## src/rtl/wb_master_arb.sv

```systemverilog
// Round-robin arbiter giving MASTERS Wishbone masters one at a time access to a shared bus.
// Optional watchdog on a stalled strobe is enabled by defining WB_ARB_TIMEOUT_EN.
//
// state   | meaning
// --------+----------------------------------------------------------
// ST_IDLE | no tenure; shared bus driven low, next winner picked
// ST_BUSY | master gnt owns the bus until it drops its cyc

module wb_master_arb #(
    parameter int MASTERS = 4,
    parameter int AW      = 28,
    parameter int TIMEOUT = 255,
    localparam int DW     = 32
) (
    input  logic                  clk_i,
    input  logic                  rst_i,
    input  logic [MASTERS-1:0]    m_cyc_i,
    input  logic [MASTERS-1:0]    m_stb_i,
    input  logic [MASTERS-1:0]    m_we_i,
    input  logic [MASTERS*4-1:0]  m_sel_i,
    input  logic [MASTERS*AW-1:0] m_adr_i,
    input  logic [MASTERS*DW-1:0] m_dat_i,
    output logic [MASTERS-1:0]    m_ack_o,
    output logic [MASTERS-1:0]    m_err_o,
    output logic [DW-1:0]         m_dat_o,
    output logic                  s_cyc_o,
    output logic                  s_stb_o,
    output logic                  s_we_o,
    output logic [3:0]            s_sel_o,
    output logic [AW-1:0]         s_adr_o,
    output logic [DW-1:0]         s_dat_o,
    input  logic                  s_ack_i,
    input  logic [DW-1:0]         s_dat_i
);

    localparam int GW = (MASTERS > 1) ? $clog2(MASTERS) : 1;

    localparam logic [0:0] ST_IDLE = 1'b0;
    localparam logic [0:0] ST_BUSY = 1'b1;

    if (MASTERS < 2 || MASTERS > 16 || TIMEOUT < 1 || TIMEOUT > 65535) begin : g_bad_param
        $error("wb_master_arb: MASTERS or TIMEOUT out of range");
    end

    logic [0:0]    state;
    logic [GW-1:0] gnt;
    logic [GW-1:0] last;
    logic [GW-1:0] nxt_gnt;
    logic          found;
    logic          busy;
    logic          wdt_hit;
    int            rr_idx;

    assign busy    = (state == ST_BUSY);
    assign m_dat_o = s_dat_i;

    // Scan starts just after the previous owner, so it naturally gets lowest priority.
    always_comb begin
        nxt_gnt = gnt;
        found   = 1'b0;
        rr_idx  = 0;
        for (int k = 1; k <= MASTERS; k++) begin
            rr_idx = int'(last) + k;
            if (rr_idx >= MASTERS) rr_idx = rr_idx - MASTERS;
            if (!found && m_cyc_i[rr_idx]) begin
                found   = 1'b1;
                nxt_gnt = GW'(rr_idx);
            end
        end
    end

    always_ff @(posedge clk_i or negedge rst_i) begin
        if (!rst_i) begin
            state <= ST_IDLE;
            gnt   <= '0;
            last  <= GW'(MASTERS - 1);
        end else begin
            case (state)
                ST_IDLE: begin
                    if (found) begin
                        gnt   <= nxt_gnt;
                        state <= ST_BUSY;
                    end
                end
                ST_BUSY: begin
                    if (!m_cyc_i[gnt]) begin
                        last  <= gnt;
                        state <= ST_IDLE;
                    end
                end
                default: state <= ST_IDLE;
            endcase
        end
    end

    always_comb begin
        s_cyc_o = 1'b0;
        s_stb_o = 1'b0;
        s_we_o  = 1'b0;
        s_sel_o = '0;
        s_adr_o = '0;
        s_dat_o = '0;
        m_ack_o = '0;
        if (busy) begin
            s_cyc_o      = m_cyc_i[gnt];
            s_stb_o      = m_stb_i[gnt] & ~wdt_hit;
            s_we_o       = m_we_i[gnt];
            s_sel_o      = m_sel_i[gnt*4 +: 4];
            s_adr_o      = m_adr_i[gnt*AW +: AW];
            s_dat_o      = m_dat_i[gnt*DW +: DW];
            m_ack_o[gnt] = s_ack_i & m_stb_i[gnt];
        end
    end

`ifdef WB_ARB_TIMEOUT_EN
    localparam int WDT_W = (TIMEOUT < 256) ? 8 : 16;

    logic [WDT_W-1:0] wdt;

    assign wdt_hit = busy && (wdt == WDT_W'(TIMEOUT));

    always_ff @(posedge clk_i or negedge rst_i) begin
        if (!rst_i) begin
            wdt <= '0;
        end else if (!busy || s_ack_i || wdt_hit) begin
            wdt <= '0;
        end else if (s_stb_o) begin
            wdt <= wdt + 1'b1;
        end
    end

    always_comb begin
        m_err_o = '0;
        if (wdt_hit) m_err_o[gnt] = 1'b1;
    end
`else
    assign wdt_hit = 1'b0;
    assign m_err_o = '0;
`endif

endmodule

```

## config.mk

```make
export PLATFORM = ihp-sg13g2
export DESIGN_NAME = wb_master_arb
export DESIGN_NICKNAME = d
export VERILOG_FILES = /design/src/rtl/wb_master_arb.sv
export SDC_FILE = /design/constraint.sdc
export NUM_CORES = 1
export LEC_CHECK = 0
export BUFFER_PORTS_ARGS = -buffer_cell sg13g2_buf_2
export CAP_MARGIN = 5
export CORE_ASPECT_RATIO = 0.75
export CORE_MARGIN = 20
export CORE_UTILIZATION = 31
export DETAILED_ROUTE_END_ITERATION = 8
export HOLD_SLACK_MARGIN = 0.08
export PLACE_DENSITY = 0.8
export SLEW_MARGIN = 20
export SYNTH_ARGS = -nofsm -noshare
export SYNTH_HDL_FRONTEND = slang
export SYNTH_SLANG_ARGS = --single-unit
```

## constraint.sdc

```tcl
create_clock -name clk_i -period 0.94 [get_ports clk_i]
set_clock_uncertainty 0.05 [all_clocks]
set_input_delay 0.188 -clock clk_i [delete_from_list [all_inputs] [get_ports clk_i]]
set_output_delay 0.188 -clock clk_i [all_outputs]
set_load 0.1 [all_outputs]
```

## ihp-sg13g2_excerpts/config.mk

```make
# From ihp-sg13g2/config.mk (excerpt)
# A value set with ?= is a default, which the design's own settings replace.
export DONT_USE_CELLS += \
sg13g2_lgcp_1 \
sg13g2_sighold \
sg13g2_slgcp_1 \
sg13g2_dfrbp_2
export CORE_MARGIN ?= 17.5
export PLACE_DENSITY ?= 0.65
export MIN_ROUTING_LAYER    ?= Metal2
export MAX_ROUTING_LAYER    ?= Metal5
```

## ihp-sg13g2_excerpts/tech.lef

```lef
# From ihp-sg13g2/lef/sg13g2_tech.lef (excerpt)
LAYER Metal2
  TYPE ROUTING ;
  DIRECTION VERTICAL ;
  PITCH 0.48 ;
  WIDTH 0.20 ;
END Metal2
LAYER Metal3
  TYPE ROUTING ;
  DIRECTION HORIZONTAL ;
  PITCH 0.42 ;
  WIDTH 0.20 ;
END Metal3
LAYER Metal4
  TYPE ROUTING ;
  DIRECTION VERTICAL ;
  PITCH 0.48 ;
  WIDTH 0.20 ;
END Metal4
LAYER Metal5
  TYPE ROUTING ;
  DIRECTION HORIZONTAL ;
  PITCH 0.42 ;
  WIDTH 0.20 ;
END Metal5
# From ihp-sg13g2/lef/sg13g2_stdcell.lef (excerpt)
SITE CoreSite
  CLASS CORE ;
  SIZE 0.48 BY 3.78 ;
END CoreSite
```

## ihp-sg13g2_excerpts/setRC.tcl

```tcl
# From ihp-sg13g2/setRC.tcl (excerpt)
# kohm/um and pF/um, for estimates until the routed wires are extracted.
set_layer_rc -layer Metal2 -resistance 2.53519E-03 -capacitance 1.69121E-04
set_layer_rc -layer Metal3 -resistance 1.54329E-03 -capacitance 1.82832E-04
set_layer_rc -layer Metal4 -resistance 6.31424E-04 -capacitance 1.66454E-04
set_layer_rc -layer Metal5 -resistance 6.84051E-04 -capacitance 8.57431E-05
set_wire_rc -signal -resistance 2.07259E-03 -capacitance 1.73072E-04
set_wire_rc -clock -resistance 2.48603E-03 -capacitance 1.44812E-04
```

## ihp-sg13g2_excerpts/cells.lib

```liberty
/* An excerpt, not the whole library; the values are those that the flow read. It holds, for a
   selection of cell families, the type with the most total area after synthesis (run 1). It also
   covers part of the worst setup path after synthesis (run 1). Delay tables are given for some arcs
   of that path. The other tables are samples, cut to their first index points. Other cells,
   attributes and tables are omitted. */
/* ihp-sg13g2/lib/sg13g2_stdcell_typ_1p20V_25C.lib */
library (sg13g2_stdcell_typ_1p20V_25C) {
  delay_model : table_lookup;
  capacitive_load_unit (1,pf);
  leakage_power_unit : "1pW";
  time_unit : "1ns";
  voltage_unit : "1V";
  nom_temperature : 25;
  nom_voltage : 1.2;
  operating_conditions (sg13g2_stdcell_typ_1p20V_25C) {
    process : 1;
    temperature : 25;
    voltage : 1.2;
  }
  power_lut_template (POWER_7x7ds1) {
    variable_1 : input_transition_time;
    variable_2 : total_output_net_capacitance;
  }
  lu_table_template (TIMING_DELAY_7x7ds1) {
    variable_1 : input_net_transition;
    variable_2 : total_output_net_capacitance;
  }
  cell (sg13g2_and2_1) {
    area : 9.072;
    cell_leakage_power : 137.61;
    pin (X) {
      direction : "output";
      function : "(A*B)";
      max_capacitance : 0.3;
    }
    pin (A) {
      direction : "input";
      capacitance : 0.00254256;
    }
    pin (B) {
      direction : "input";
      capacitance : 0.00253612;
    }
  }
  cell (sg13g2_buf_1) {
    area : 7.2576;
    cell_leakage_power : 110.317;
    pin (X) {
      direction : "output";
      function : "A";
      max_capacitance : 0.3;
    }
    pin (A) {
      direction : "input";
      capacitance : 0.00226339;
    }
  }
  cell (sg13g2_buf_8) {
    area : 23.5872;
    pin (X) {
      direction : "output";
      function : "A";
      max_capacitance : 2.4;
      timing () {
        related_pin : "A";
        timing_sense : positive_unate;
        timing_type : combinational;
        cell_rise (TIMING_DELAY_7x7ds1) {
          index_1 ("0.0186, 0.0966, 0.174, 0.3294, 0.6408, 1.263, 2.5074");
          index_2 ("0.001, 0.1872, 0.312, 0.5184, 0.864, 1.44, 2.4");
          values ( \
            "0.0558704, 0.128711, 0.172578, 0.244419, 0.365035, 0.565099, 0.898737", \
            "0.0936785, 0.167695, 0.211413, 0.283443, 0.403843, 0.604508, 0.938082", \
            "0.118276, 0.194256, 0.23788, 0.309986, 0.430223, 0.630608, 0.964049", \
            "0.153844, 0.234287, 0.277558, 0.348997, 0.468887, 0.668695, 1.00243", \
            "0.202884, 0.292883, 0.335451, 0.406911, 0.526009, 0.725633, 1.05896", \
            "0.269509, 0.377137, 0.419155, 0.489546, 0.608051, 0.806617, 1.13888", \
            "0.359444, 0.487487, 0.536873, 0.606497, 0.725066, 0.923544, 1.25452" \
          );
        }
      }
    }
    pin (A) {
      direction : "input";
      capacitance : 0.00856578;
    }
  }
  cell (sg13g2_dfrbpq_1) {
    area : 48.9888;
    cell_leakage_power : 510.516;
    pin (Q) {
      direction : "output";
      function : "IQ";
      max_capacitance : 0.3;
    }
    pin (CLK) {
      direction : "input";
      capacitance : 0.00276968;
    }
    pin (D) {
      direction : "input";
      capacitance : 0.00141962;
    }
    pin (RESET_B) {
      direction : "input";
      capacitance : 0.00508666;
    }
    ff (IQ,IQN) {
      clear : "RESET_B'";
      clocked_on : "CLK";
      next_state : "D";
    }
  }
  cell (sg13g2_mux4_1) {
    area : 38.1024;
    cell_leakage_power : 464.975;
    pin (X) {
      direction : "output";
      function : "(A0*(!S0*!S1))+(A1*(S0*!S1))+(A2*(!S0*S1))+(A3*(S0*S1))";
      max_capacitance : 0.3;
      internal_power () {
        related_pin : "S1";
        rise_power (POWER_7x7ds1) {
          index_1 ("0.0186, 0.0966, 0.174");
          index_2 ("0.001, 0.0234, 0.039");
          values ( \
            "0.00743647, 0.00773567, 0.00778137", \
            "0.00772987, 0.00809227, 0.00811607", \
            "0.00800182, 0.00827592, 0.00834792" \
          );
        }
      }
    }
    pin (A0) {
      direction : "input";
      capacitance : 0.0027824;
    }
    pin (A1) {
      direction : "input";
      capacitance : 0.00275974;
    }
    pin (A2) {
      direction : "input";
      capacitance : 0.00278105;
    }
    pin (A3) {
      direction : "input";
      capacitance : 0.00284281;
    }
    pin (S0) {
      direction : "input";
      capacitance : 0.00824878;
    }
    pin (S1) {
      direction : "input";
      capacitance : 0.00501805;
    }
  }
  cell (sg13g2_nor2_1) {
    area : 7.2576;
    cell_leakage_power : 82.9235;
    pin (Y) {
      direction : "output";
      function : "!(A+B)";
      max_capacitance : 0.3;
    }
    pin (A) {
      direction : "input";
      capacitance : 0.00304068;
    }
    pin (B) {
      direction : "input";
      capacitance : 0.00291906;
    }
  }
  cell (sg13g2_nor4_1) {
    area : 10.8864;
    pin (Y) {
      direction : "output";
      function : "!(A+B+C+D)";
      max_capacitance : 0.3;
      timing () {
        related_pin : "D";
        timing_sense : negative_unate;
        timing_type : combinational;
        cell_rise (TIMING_DELAY_7x7ds1) {
          index_1 ("0.0186, 0.0966, 0.174, 0.3294, 0.6408, 1.263, 2.5074");
          index_2 ("0.001, 0.0234, 0.039, 0.0648, 0.108, 0.18, 0.3");
          values ( \
            "0.0712824, 0.340684, 0.524092, 0.827121, 1.33399, 2.17858, 3.58569", \
            "0.0957404, 0.36616, 0.550425, 0.854404, 1.36177, 2.2068, 3.61504", \
            "0.114737, 0.393262, 0.577371, 0.881373, 1.38924, 2.23396, 3.64324", \
            "0.142229, 0.450934, 0.636209, 0.939482, 1.44672, 2.29249, 3.70033", \
            "0.181979, 0.553765, 0.752806, 1.06226, 1.56895, 2.41377, 3.82111", \
            "0.239627, 0.705366, 0.941185, 1.28362, 1.81035, 2.65385, 4.05714", \
            "0.326447, 0.919395, 1.21411, 1.62979, 2.23262, 3.13332, 4.55137" \
          );
        }
      }
    }
    pin (A) {
      direction : "input";
      capacitance : 0.00298675;
    }
    pin (B) {
      direction : "input";
      capacitance : 0.003003;
    }
    pin (C) {
      direction : "input";
      capacitance : 0.00297233;
    }
    pin (D) {
      direction : "input";
      capacitance : 0.00283259;
    }
  }
}
```

[The excerpt's cells in the synthesized netlist (run 1)]
Cells by type
  mux4_1: number 66, area of all instances 2514.8 µm²
  and2_1: number 67, area of all instances 607.8 µm²
  buf_1: number 42, area of all instances 304.8 µm²
  dfrbpq_1: number 5, area of all instances 244.9 µm²
  buf_8: number 9, area of all instances 212.3 µm²
  nor2_1: number 8, area of all instances 58.1 µm²
  nor4_1: number 2, area of all instances 21.8 µm²
  types not in the excerpt (20): number 52, area of all instances 528.0 µm²
  all cells: number 251, area of all instances 4492.4 µm²

[Worst setup path after synthesis (run 1), arc by arc]
Ideal clock, no wire load.
Launch
  path type: reg2out
  launch clock arrival: 0.0000 ns
Arc by arc
  dfrbpq_1: pins CLK->Q, edges rise->rise, slew at the input 0.0000 ns, fanout 1, output load 0.0087 pF, cell delay 0.1698 ns
  buf_8: pins A->X, edges rise->rise, slew at the input 0.0467 ns, fanout 8, output load 0.0207 pF, cell delay 0.0773 ns
  buf_2: pins A->X, edges rise->rise, slew at the input 0.0252 ns, fanout 10, output load 0.0259 pF, cell delay 0.0974 ns
  nand2_1: pins A->Y, edges rise->fall, slew at the input 0.0635 ns, fanout 2, output load 0.0056 pF, cell delay 0.0646 ns
  nor4_1: pins D->Y, edges fall->rise, slew at the input 0.0514 ns, fanout 1, output load 0.1000 pF, cell delay 1.2518 ns
At the end point
  data arrival time: 1.6608 ns
  data required time: 0.7020 ns
  slack: -0.9588 ns

==> results.py, run 1 <==
metrics = {
    "timing": {
        "finalSetupViolations": 73,
        "worst_slack_ns": -0.307,
        "rsz0062_at_grt": "true",
        "slew_headroom_pct": 91.9,
        "drv_fanout": 0,
        "tightest_slew_ns": 0.203,
        "tns_ns": -18.59,
        "slew_viol_final": 0,
        "fin_crit_ns": 1.25,
        "hold_violations": 0,
        "fmax_ghz": 0.802,
        "period_share_pct": 133,
    },
    "global_route": {
        "grt_pass1_wl_um": 37000,
        "antenna_found_initial": 0,
        "grt_use_total_pct": 13.5,
        "grt_pass1_vias": 3763,
        "grt_max_degree": 9,
        "gr-total-overflow": 0,
    },
    "route": {
        "topRoutingLayerUsed": "Metal4",
        "metal3_length_um": 11000,
        "viasPerCell": 6.10,
        "vias": 3698,
        "wl_metal2_um": 15500,
        "drt_pass1_iterations": 4,
        "drtAntennaViolNets": 0,
        "wl_um": 27800,
        "drtIter0Drc": 265,
        "drcViolationCount": 0,
        "wl_per_cell_um": 45.9,
        "wl_metal4_um": 1360,
    },
    "logic_synthesis": {
        "yosys.area.top_type": "mux4_1",
        "ys_types": 27,
        "synth_area_leaders": "mux4_1 56%, and2_1 14%, buf_1 6.8%",
        "synth_top_area_share_pct": 56.0,
        "syn_area_um2": 4490,
        "ys_top_cells_by_count": "67 x and2_1, 66 x mux4_1, 42 x buf_1",
        "yosysMostFrequentCell": "and2_1",
        "postSynthCellCount": 251,
        "synth_seq_cells": 5,
        "postSynthAreaPerCell_um2": 17.9,
        "synth.yosys.seq_area_share_pct": 5.45,
        "yosysWarnings": 1,
        "synth_ff_type": "dfrbpq_1",
    },
    "die": {
        "die_area_um2": 25800,
        "initial_core_util_pct": 33.0,
        "fp.dieH_um": 144,
        "rows": 26,
        "dieWidth_um": 179,
        "ioPinCount": 410,
        "core_area_um2": 13600,
        "nWellTaps": 0,
    },
    "setup_path": {
        "critical_path_arrival_ns": 1.01,
        "start_kind": "register",
        "crit_type": "reg -> out",
        "critPathRequiredTime_ns": 0.70,
        "path_max_fanout": 8,
        "cp-end-kind": "output port",
    },
    "run_status": {
        "violations": "negative setup slack",
        "outcome": "finished with violations",
    },
    "clocking": {
        "clk_pin_slew_ns": 0.02,
        "cts_tree": "built",
        "clkLatencyLatePin_ns": 0.12,
        "cts_buffer_depth": 2,
        "cts_sinks": 5,
        "cts_max_level": 1,
        "cts_root_buffer": "buf_8",
        "cts_buffers": 3,
    },
    "power_and_ir_drop": {
        "p_int_w": 0.0117,
        "clkPwrFrac_pct": 1.4,
        "p_comb_share_pct": 96.1,
        "peakVddDrop_mv": 26.0,
        "seq_power_share_pct": 2.5,
        "power_w": 0.0214,
        "p_per_area_nw_per_um2": 1950,
        "power_switching_w": 0.00974,
        "p_sw_share_pct": 45.5,
        "p_leak_nw": 352,
    },
    "hold_path": {
        "hold_class": "in -> async",
    },
    "placement": {
        "pre_cts_slack_ns": -0.327,
        "numPortBuffers": 341,
        "dp.cells": 596,
        "place_congestion": 0.525,
        "hpwlAfterDp_um": 25600,
    },
    "finish": {
        "fin_cells": 606,
        "antenna_cells": 0,
        "area_delta_synth_final_pct": 144,
        "fill_cells": 478,
        "nets": 910,
        "layout-drive-gt1-share_pct": 79.0,
    },
    "run": {
        "max_cap_violations": 0,
    },
}
-- layout make-up --
cell class                      count  area [µm²]  share of cell area, %
Multi-Input combinational cell    174        3740                   34.1
Clock inverter                      1        5.44                 0.0496
Timing Repair Buffer              412        6840                   62.3
Inverter                            7        38.1                  0.347
Tie cell                            4        29.0                  0.265
Sequential cell                     5         250                   2.28
Clock buffer                        3        70.8                  0.645
-- power by group through the flow --
stage	registers [W]	clock network, W	logic (W)
2_1_floorplan	0.000460	0	0.0113
3_3_place_gp	0.000526	0	0.0197
3_5_place_dp	0.000530	0	0.0200
4_1_cts	0.000528	0.000308	0.0205
5_1_grt	0.000544	0.000314	0.0210
6_report	0.000537	0.000304	0.0206
-- registers in the layout, summed over array words and instances (netlist names) --
name  cells
gnt       2
busy      1
last      2
-- final timing paths --
path                                           from                  end  slack, ns  cells after the start
worst max-delay path             gnt[0]$_DFFE_PN0P_          s_dat_o[26]      -0.31                      5
worst min-delay path                          rst_i       busy$_DFF_PN0_       0.24                      1
worst max register to register   gnt[1]$_DFFE_PN0P_  last[1]$_DFFE_PN1P_      -0.03                      5
worst min register to register  last[0]$_DFFE_PN1P_  last[0]$_DFFE_PN1P_       0.33                      2
max in group asynchronous                     rst_i   gnt[1]$_DFFE_PN0P_       0.58                      1
min in group clk_i                       s_dat_i[6]           m_dat_o[6]       0.33                      0
-- critical path, stage by stage, from the launching register on --
cell and delay, ns:
dfrbpq_2 0.21, buf_8 0.11, buf_8 0.11, mux4_1 0.24, and2_2 0.12, buf_16 0.09
-- per-layer routing --
layer / up-vias / GRT usage, %
Metal5: - / 0
Metal4: 0 / 0.885
Metal3: 180 / 19.0
Metal2: 1824 / 35.9
Metal1: 1694 / -
-- stage by stage --
stage          cell area, µm²  hold WS [ns]  utilization (%)
4_1_cts                 10900         0.234             80.0
3_3_place_gp            10600         0.297             77.7
6_report                11000         0.238             80.5
5_1_grt                 11000         0.237             80.5
2_1_floorplan            4820         0.235                -
3_5_place_dp            10600         0.325             77.8
-- kinds of logic after synthesis --
family / count (synthesis) / share of synthesized area, %
AO/OA/AOI/OAI: 8 / 1.74
XOR/XNOR: 1 / 0.323
buffers and inverters: 71 / 15.3
flip-flops: 5 / 5.45
multiplexers: 69 / 57.2
other: 1 / 0.162
AND/OR/NAND/NOR: 96 / 19.8
-- layout by cell type (no fill, tap or decap), types with 4 or more instances in the layout --
cell	n
nor2_2	5
mux4_1	66
nor2_1	4
buf_1	20
nor3_2	6
buf_16	77
buf_2	290
and2_2	66
tielo	4
buf_8	26
inv_1	8
o21ai_1	4
-- repair_timing --
| item | CTS | global route |
|---|---|---|
| pin swaps | 3 | 6 |
| setup buffers | 6 | 0 |
| resized for setup | 20 | 11 |
| hold buffers | 0 | 0 |
| setup endpoints to repair | 75 | 76 |
(Power assumes the default switching activity.)
==> run 2: changes to the inputs <==
--- a/config.mk
+++ b/config.mk
@@ -9,10 +9,10 @@
 export CAP_MARGIN = 5
 export CORE_ASPECT_RATIO = 0.75
 export CORE_MARGIN = 20
-export CORE_UTILIZATION = 31
+export CORE_UTILIZATION = 37
 export DETAILED_ROUTE_END_ITERATION = 8
 export HOLD_SLACK_MARGIN = 0.08
-export PLACE_DENSITY = 0.8
+export PLACE_DENSITY = 0.9
 export SLEW_MARGIN = 20
 export SYNTH_ARGS = -nofsm -noshare
 export SYNTH_HDL_FRONTEND = slang
==> constraint.sdc (replaced) <==
create_clock -name clk_i -period 1.6 [get_ports clk_i]
set_clock_uncertainty 0.05 [all_clocks]
set_input_delay 0.32 -clock clk_i [delete_from_list [all_inputs] [get_ports clk_i]]
set_output_delay 0.32 -clock clk_i [all_outputs]
set_load 0.1 [all_outputs]
==> run 2 against run 1 <==
The run now ends clean. Routed wire length is 0.53% higher. Die area is 12% lower. Global-route usage is 2.0 points higher. Setup slack better by 0.34 ns. Largest cell class unchanged.
==> results.py, run 2 (same netlist as run 1, synthesis figures left out) <==
metrics = {
    "die": {
        "dieWidth_um": 167,
        "fp.dieH_um": 135,
        "ioPinCount": 410,
        "initial_core_util_pct": 39.1,
        "rows": 24,
        "core_area_um2": 11500,
        "die_area_um2": 22600,
        "nWellTaps": 0,
    },
    "setup_path": {
        "path_max_fanout": 7,
        "critPathRequiredTime_ns": 1.23,
        "critical_path_arrival_ns": 1.20,
        "start_kind": "register",
        "crit_type": "reg -> out",
        "cp-end-kind": "output port",
    },
    "finish": {
        "nets": 886,
        "antenna_cells": 0,
        "layout-drive-gt1-share_pct": 64.1,
        "mostFrequentLayoutCells": "283 x buf_2, 68 x buf_16, 67 x and2_1",
        "final_common_cell": "buf_2",
        "area_delta_synth_final_pct": 122,
    },
    "clocking": {
        "cts_tree": "built",
        "cts_sinks": 5,
        "clk_pin_slew_ns": 0.03,
        "cts_buffers": 3,
        "cts_max_level": 1,
        "cts_hold_buf": 0,
        "clkLatencyLatePin_ns": 0.16,
        "cts_buffer_depth": 2,
        "cts_root_buffer": "buf_4",
    },
    "power_and_ir_drop": {
        "p_leak_nw": 264,
        "p_per_area_nw_per_um2": 1170,
        "power_w": 0.0116,
        "peakVddDrop_mv": 21.3,
    },
    "timing": {
        "holdWs_ns": 0.321,
        "tightest_slew_ns": 0.224,
        "period_share_pct": 98.1,
        "drv_fanout": 0,
        "hold_violations": 0,
        "worst_slack_ns": 0.0303,
        "finalSetupViolations": 0,
        "slew_viol_final": 0,
        "fin_crit_ns": 1.57,
        "slew_headroom_pct": 91.1,
        "fmax_ghz": 0.637,
    },
    "global_route": {
        "antenna_found_initial": 0,
        "grt_use_total_pct": 15.5,
        "gr-total-overflow": 0,
        "grt_pass1_wl_um": 36500,
        "grt_max_degree": 9,
        "grt_pass1_vias": 3628,
    },
    "run_status": {
        "outcome": "finished clean",
    },
    "route": {
        "drt_pass1_iterations": 4,
        "drcViolationCount": 0,
        "viasPerCell": 6.27,
        "vias": 3649,
        "drtAntennaViolNets": 0,
        "wl_per_cell_um": 48.0,
        "wl_um": 28000,
        "drtIter0Drc": 330,
    },
    "hold_path": {
        "hold_class": "in -> async",
    },
    "placement": {
        "place_congestion": 0.661,
        "numPortBuffers": 341,
        "hpwlAfterDp_um": 25800,
        "pre_cts_slack_ns": 0.133,
    },
    "run": {
        "max_cap_violations": 0,
    },
}
-- run 2: cell types whose count changed in the layout (fill, tap and decap cells not counted), moves of 4 or more --
| cell | previous run | this run |
|---|---|---|
| nor2_2 | 5 | 1 |
| nor2_1 | 4 | 8 |
| buf_2 | 290 | 283 |
| buf_16 | 77 | 68 |
| buf_4 | 2 | 8 |
| buf_8 | 26 | 6 |
| and2_2 | 66 | 0 |
| buf_1 | 20 | 26 |
| and2_1 | 1 | 67 |
-- run 2: cell type report --
class                   count  area, µm²
clock buffers               3       43.5
tie cells                   4       29.0
fillers                   317       1500
inverters                   7       38.1
clock inverters             1       5.44
flip-flops and latches      5        247
multi-input cells         174       3580
repair buffers            388       6050
-- run 2: per-layer routing --
metal / part of all wire, % / routed length, µm / global-route usage [%]
Metal2: 56 / 15600 / 41.9
Metal3: 38 / 10800 / 21.7
Metal4: 5.6 / 1560 / 1.55
Metal5: 0.0072 / 2 / 0
-- run 2: final timing paths --
check / startpoint / to / slack (ns) / cells past startpoint
worst max-delay path: gnt[0]$_DFFE_PN0P_ / s_adr_o[24] / 0.03 / 5
worst min-delay path: rst_i / last[0]$_DFFE_PN1P_ / 0.32 / 1
worst max register to register: gnt[0]$_DFFE_PN0P_ / last[1]$_DFFE_PN1P_ / 0.50 / 6
worst min register to register: last[0]$_DFFE_PN1P_ / last[0]$_DFFE_PN1P_ / 0.32 / 2
max in group asynchronous: rst_i / gnt[0]$_DFFE_PN0P_ / 1.16 / 1
min in group clk_i: last[0]$_DFFE_PN1P_ / last[0]$_DFFE_PN1P_ / 0.32 / 2
-- run 2: report_power, final --
| group | internal, W | switching (W) |
|---|---|---|
| registers | 0.000252 | 0.0000605 |
| logic | 0.00566 | 0.00557 |
| clock network | 0.0000700 | 0.0000324 |
-- run 2: critical path: stages, from the launching register on --
cell	delay, ns
dfrbpq_1	0.21
buf_8	0.10
buf_1	0.18
mux4_1	0.30
and2_1	0.13
buf_16	0.11
-- run 2: through the flow --
step                setup TNS [ns]  instance area (µm²)  utilization (%)  std cells
finish                           0                 9990             86.9        582
global route              -0.00524                 9990             86.9        582
CTS                        -0.0128                 9960             86.7        581
detailed placement               0                 9900             86.1        577
global placement                 0                 9900             86.1        577
floorplan                   -0.614                 4530                -        254
-- run 2: timing repair --
item,4_1_cts,5_1_grt
endpoints found under the setup margin,9,21
endpoints found under the hold margin,0,0
resized for setup,4,6
setup buffers,0,1
gates cloned,0,0
pin swaps,0,1
==> run 3: changes to the inputs <==
--- a/config.mk
+++ b/config.mk
@@ -7,12 +7,13 @@
 export LEC_CHECK = 0
 export BUFFER_PORTS_ARGS = -buffer_cell sg13g2_buf_2
 export CAP_MARGIN = 5
-export CORE_ASPECT_RATIO = 0.75
+export CORE_ASPECT_RATIO = 1.4
 export CORE_MARGIN = 20
 export CORE_UTILIZATION = 37
 export DETAILED_ROUTE_END_ITERATION = 8
 export HOLD_SLACK_MARGIN = 0.08
 export PLACE_DENSITY = 0.9
+export REMOVE_ABC_BUFFERS = 1
 export SLEW_MARGIN = 20
 export SYNTH_ARGS = -nofsm -noshare
 export SYNTH_HDL_FRONTEND = slang
==> run 3 against run 2 <==
Worst hold slack better by 0.0035 ns. Die area rose by 0.15%. Setup slack better by 0.027 ns. Sequential cell count unchanged. Maximum frequency is 1.8% higher. Final cell count is 0.17% lower. Clock-buffer cell count is the same. Final area is 1.3% lower. Combinational power about the same. Register-to-register slack improved by 0.06 ns.
==> results.py, run 3 (same netlist as run 1, synthesis figures left out) <==
metrics = {
    "run_status": {
        "outcome": "finished clean",
    },
    "route": {
        "drtIter0Drc": 327,
        "vias": 3680,
        "drcViolationCount": 0,
        "viasPerCell": 6.33,
        "drt_pass1_iterations": 4,
        "wl_um": 28700,
        "wl_per_cell_um": 49.4,
        "drtAntennaViolNets": 0,
    },
    "setup_path": {
        "path_max_fanout": 8,
        "regToRegSetupSlack_ns": 0.56,
        "rr_worst_depth": 6,
        "crit_type": "reg -> out",
        "cp-end-kind": "output port",
        "start_kind": "register",
        "timing.rr.start": "gnt[0]$_DFFE_PN0P_",
        "critical_path_arrival_ns": 1.17,
        "critPathRequiredTime_ns": 1.23,
        "timing.rr.end": "last[1]$_DFFE_PN1P_",
    },
    "power_and_ir_drop": {
        "p_comb_share_pct": 96.4,
        "peakVddDrop_mv": 9.18,
        "p_sw_share_pct": 49.0,
        "power_w": 0.0113,
        "power_switching_w": 0.00555,
        "p_leak_nw": 264,
        "p_int_w": 0.00578,
        "seq_power_share_pct": 2.7,
        "p_per_area_nw_per_um2": 1150,
        "clkPwrFrac_pct": 0.9,
    },
    "clocking": {
        "cts_hold_buf": 0,
        "cts_setup_buffers": 0,
        "clk_pin_slew_ns": 0.03,
        "cts_buffer_depth": 2,
        "cts_max_level": 1,
        "cts-resized-gates": 6,
        "cts_tree": "built",
        "clkLatencyLatePin_ns": 0.16,
        "cts_root_buffer": "buf_4",
        "cts_sinks": 5,
        "cts_buffers": 3,
    },
    "timing": {
        "drv_fanout": 0,
        "slew_viol_final": 0,
        "fmax_ghz": 0.648,
        "finalSetupViolations": 0,
        "tightest_slew_ns": 0.241,
        "fin_crit_ns": 1.54,
        "slew_headroom_pct": 90.4,
        "period_share_pct": 96.4,
        "hold_violations": 0,
        "holdWs_ns": 0.324,
    },
    "finish": {
        "post-route-util_pct": 85.4,
        "final_common_cell": "buf_2",
        "mostFrequentLayoutCells": "286 x buf_2, 67 x and2_1, 66 x mux4_1",
        "layout-drive-gt1-share_pct": 64.4,
        "antenna_cells": 0,
        "area_delta_synth_final_pct": 120,
        "nets": 885,
    },
    "die": {
        "core_area_um2": 11600,
        "initial_core_util_pct": 38.9,
        "die_area_um2": 22700,
        "fp.dieH_um": 170,
        "ioPinCount": 410,
        "rows": 33,
        "nWellTaps": 0,
        "dieWidth_um": 133,
    },
    "placement": {
        "numPortBuffers": 341,
        "place_congestion": 0.624,
        "hpwlAfterDp_um": 26800,
    },
    "global_route": {
        "grt_pass1_vias": 3720,
        "grt_pass1_wl_um": 37300,
        "grt_use_total_pct": 16.3,
        "gr-total-overflow": 0,
        "grt_max_degree": 9,
        "antenna_found_initial": 0,
    },
    "run": {
        "max_cap_violations": 0,
    },
    "hold_path": {
        "hold_class": "in -> async",
    },
}
[run 3: cell count changes in the layout (fill, tap and decap cells not counted), sizes merged]
cell,previous run,this run
buf,391,390
[run 3: layer usage]
metal	vias to the layer above	wire length, µm	global-route usage [%]
Metal1	1641	-	-
Metal2	1845	15400	43.7
Metal3	194	11800	23.3
Metal4	0	1510	1.07
Metal5	-	0	0
[run 3: power groups by stage]
stage / sequential [W] / combinational (W) / clock [W]
final: 0.000308 / 0.0109 / 0.000104
after global routing: 0.000318 / 0.0111 / 0.000111
after CTS: 0.000310 / 0.0109 / 0.000104
after detailed placement: 0.000308 / 0.0108 / 0
after global placement: 0.000304 / 0.0106 / 0
after floorplan: 0.000712 / 0.00563 / 0
[run 3: layout make-up]
type	count	area, µm²
Tie cell	4	29.0
Sequential cell	5	247
Clock buffer	3	43.5
Timing Repair Buffer	387	5940
Clock inverter	1	5.44
Fill cell	371	1690
Multi-Input combinational cell	174	3560
Inverter	7	38.1
[run 3: through the flow]
stage | area, µm² | setup slack, ns | TNS (ns) | instances
final | 9860 | 0.0577 | 0 | 581
after global routing | 9860 | -0.00957 | -0.00957 | 581
after CTS | 9820 | 0.000908 | 0 | 581
after detailed placement | 9750 | 0.139 | 0 | 577
after global placement | 9750 | 0.199 | 0 | 577
after floorplan | 3860 | -2.20 | -125.43 | 190
[run 3: worst max-delay path by stage]
| stage | cells after the start | from | to |
|---|---|---|---|
| 3_3_place_gp | 5 | gnt[1]$_DFFE_PN0P_ | s_adr_o[14] |
| 5_1_grt | 6 | busy$_DFF_PN0_ | m_ack_o[0] |
| 4_1_cts | 5 | gnt[0]$_DFFE_PN0P_ | s_dat_o[20] |
| 2_1_floorplan | 2 | gnt[0]$_DFFE_PN0P_ | m_ack_o[1] |
| 3_5_place_dp | 5 | gnt[0]$_DFFE_PN0P_ | s_dat_o[5] |
| 6_report | 5 | gnt[0]$_DFFE_PN0P_ | s_adr_o[10] |
[run 3: worst max-delay path: stages, from the launching register on]
cell and delay (ns):
dfrbpq_1 0.20, buf_4 0.14, buf_4 0.18, mux4_1 0.26
and2_1 0.13, buf_16 0.11
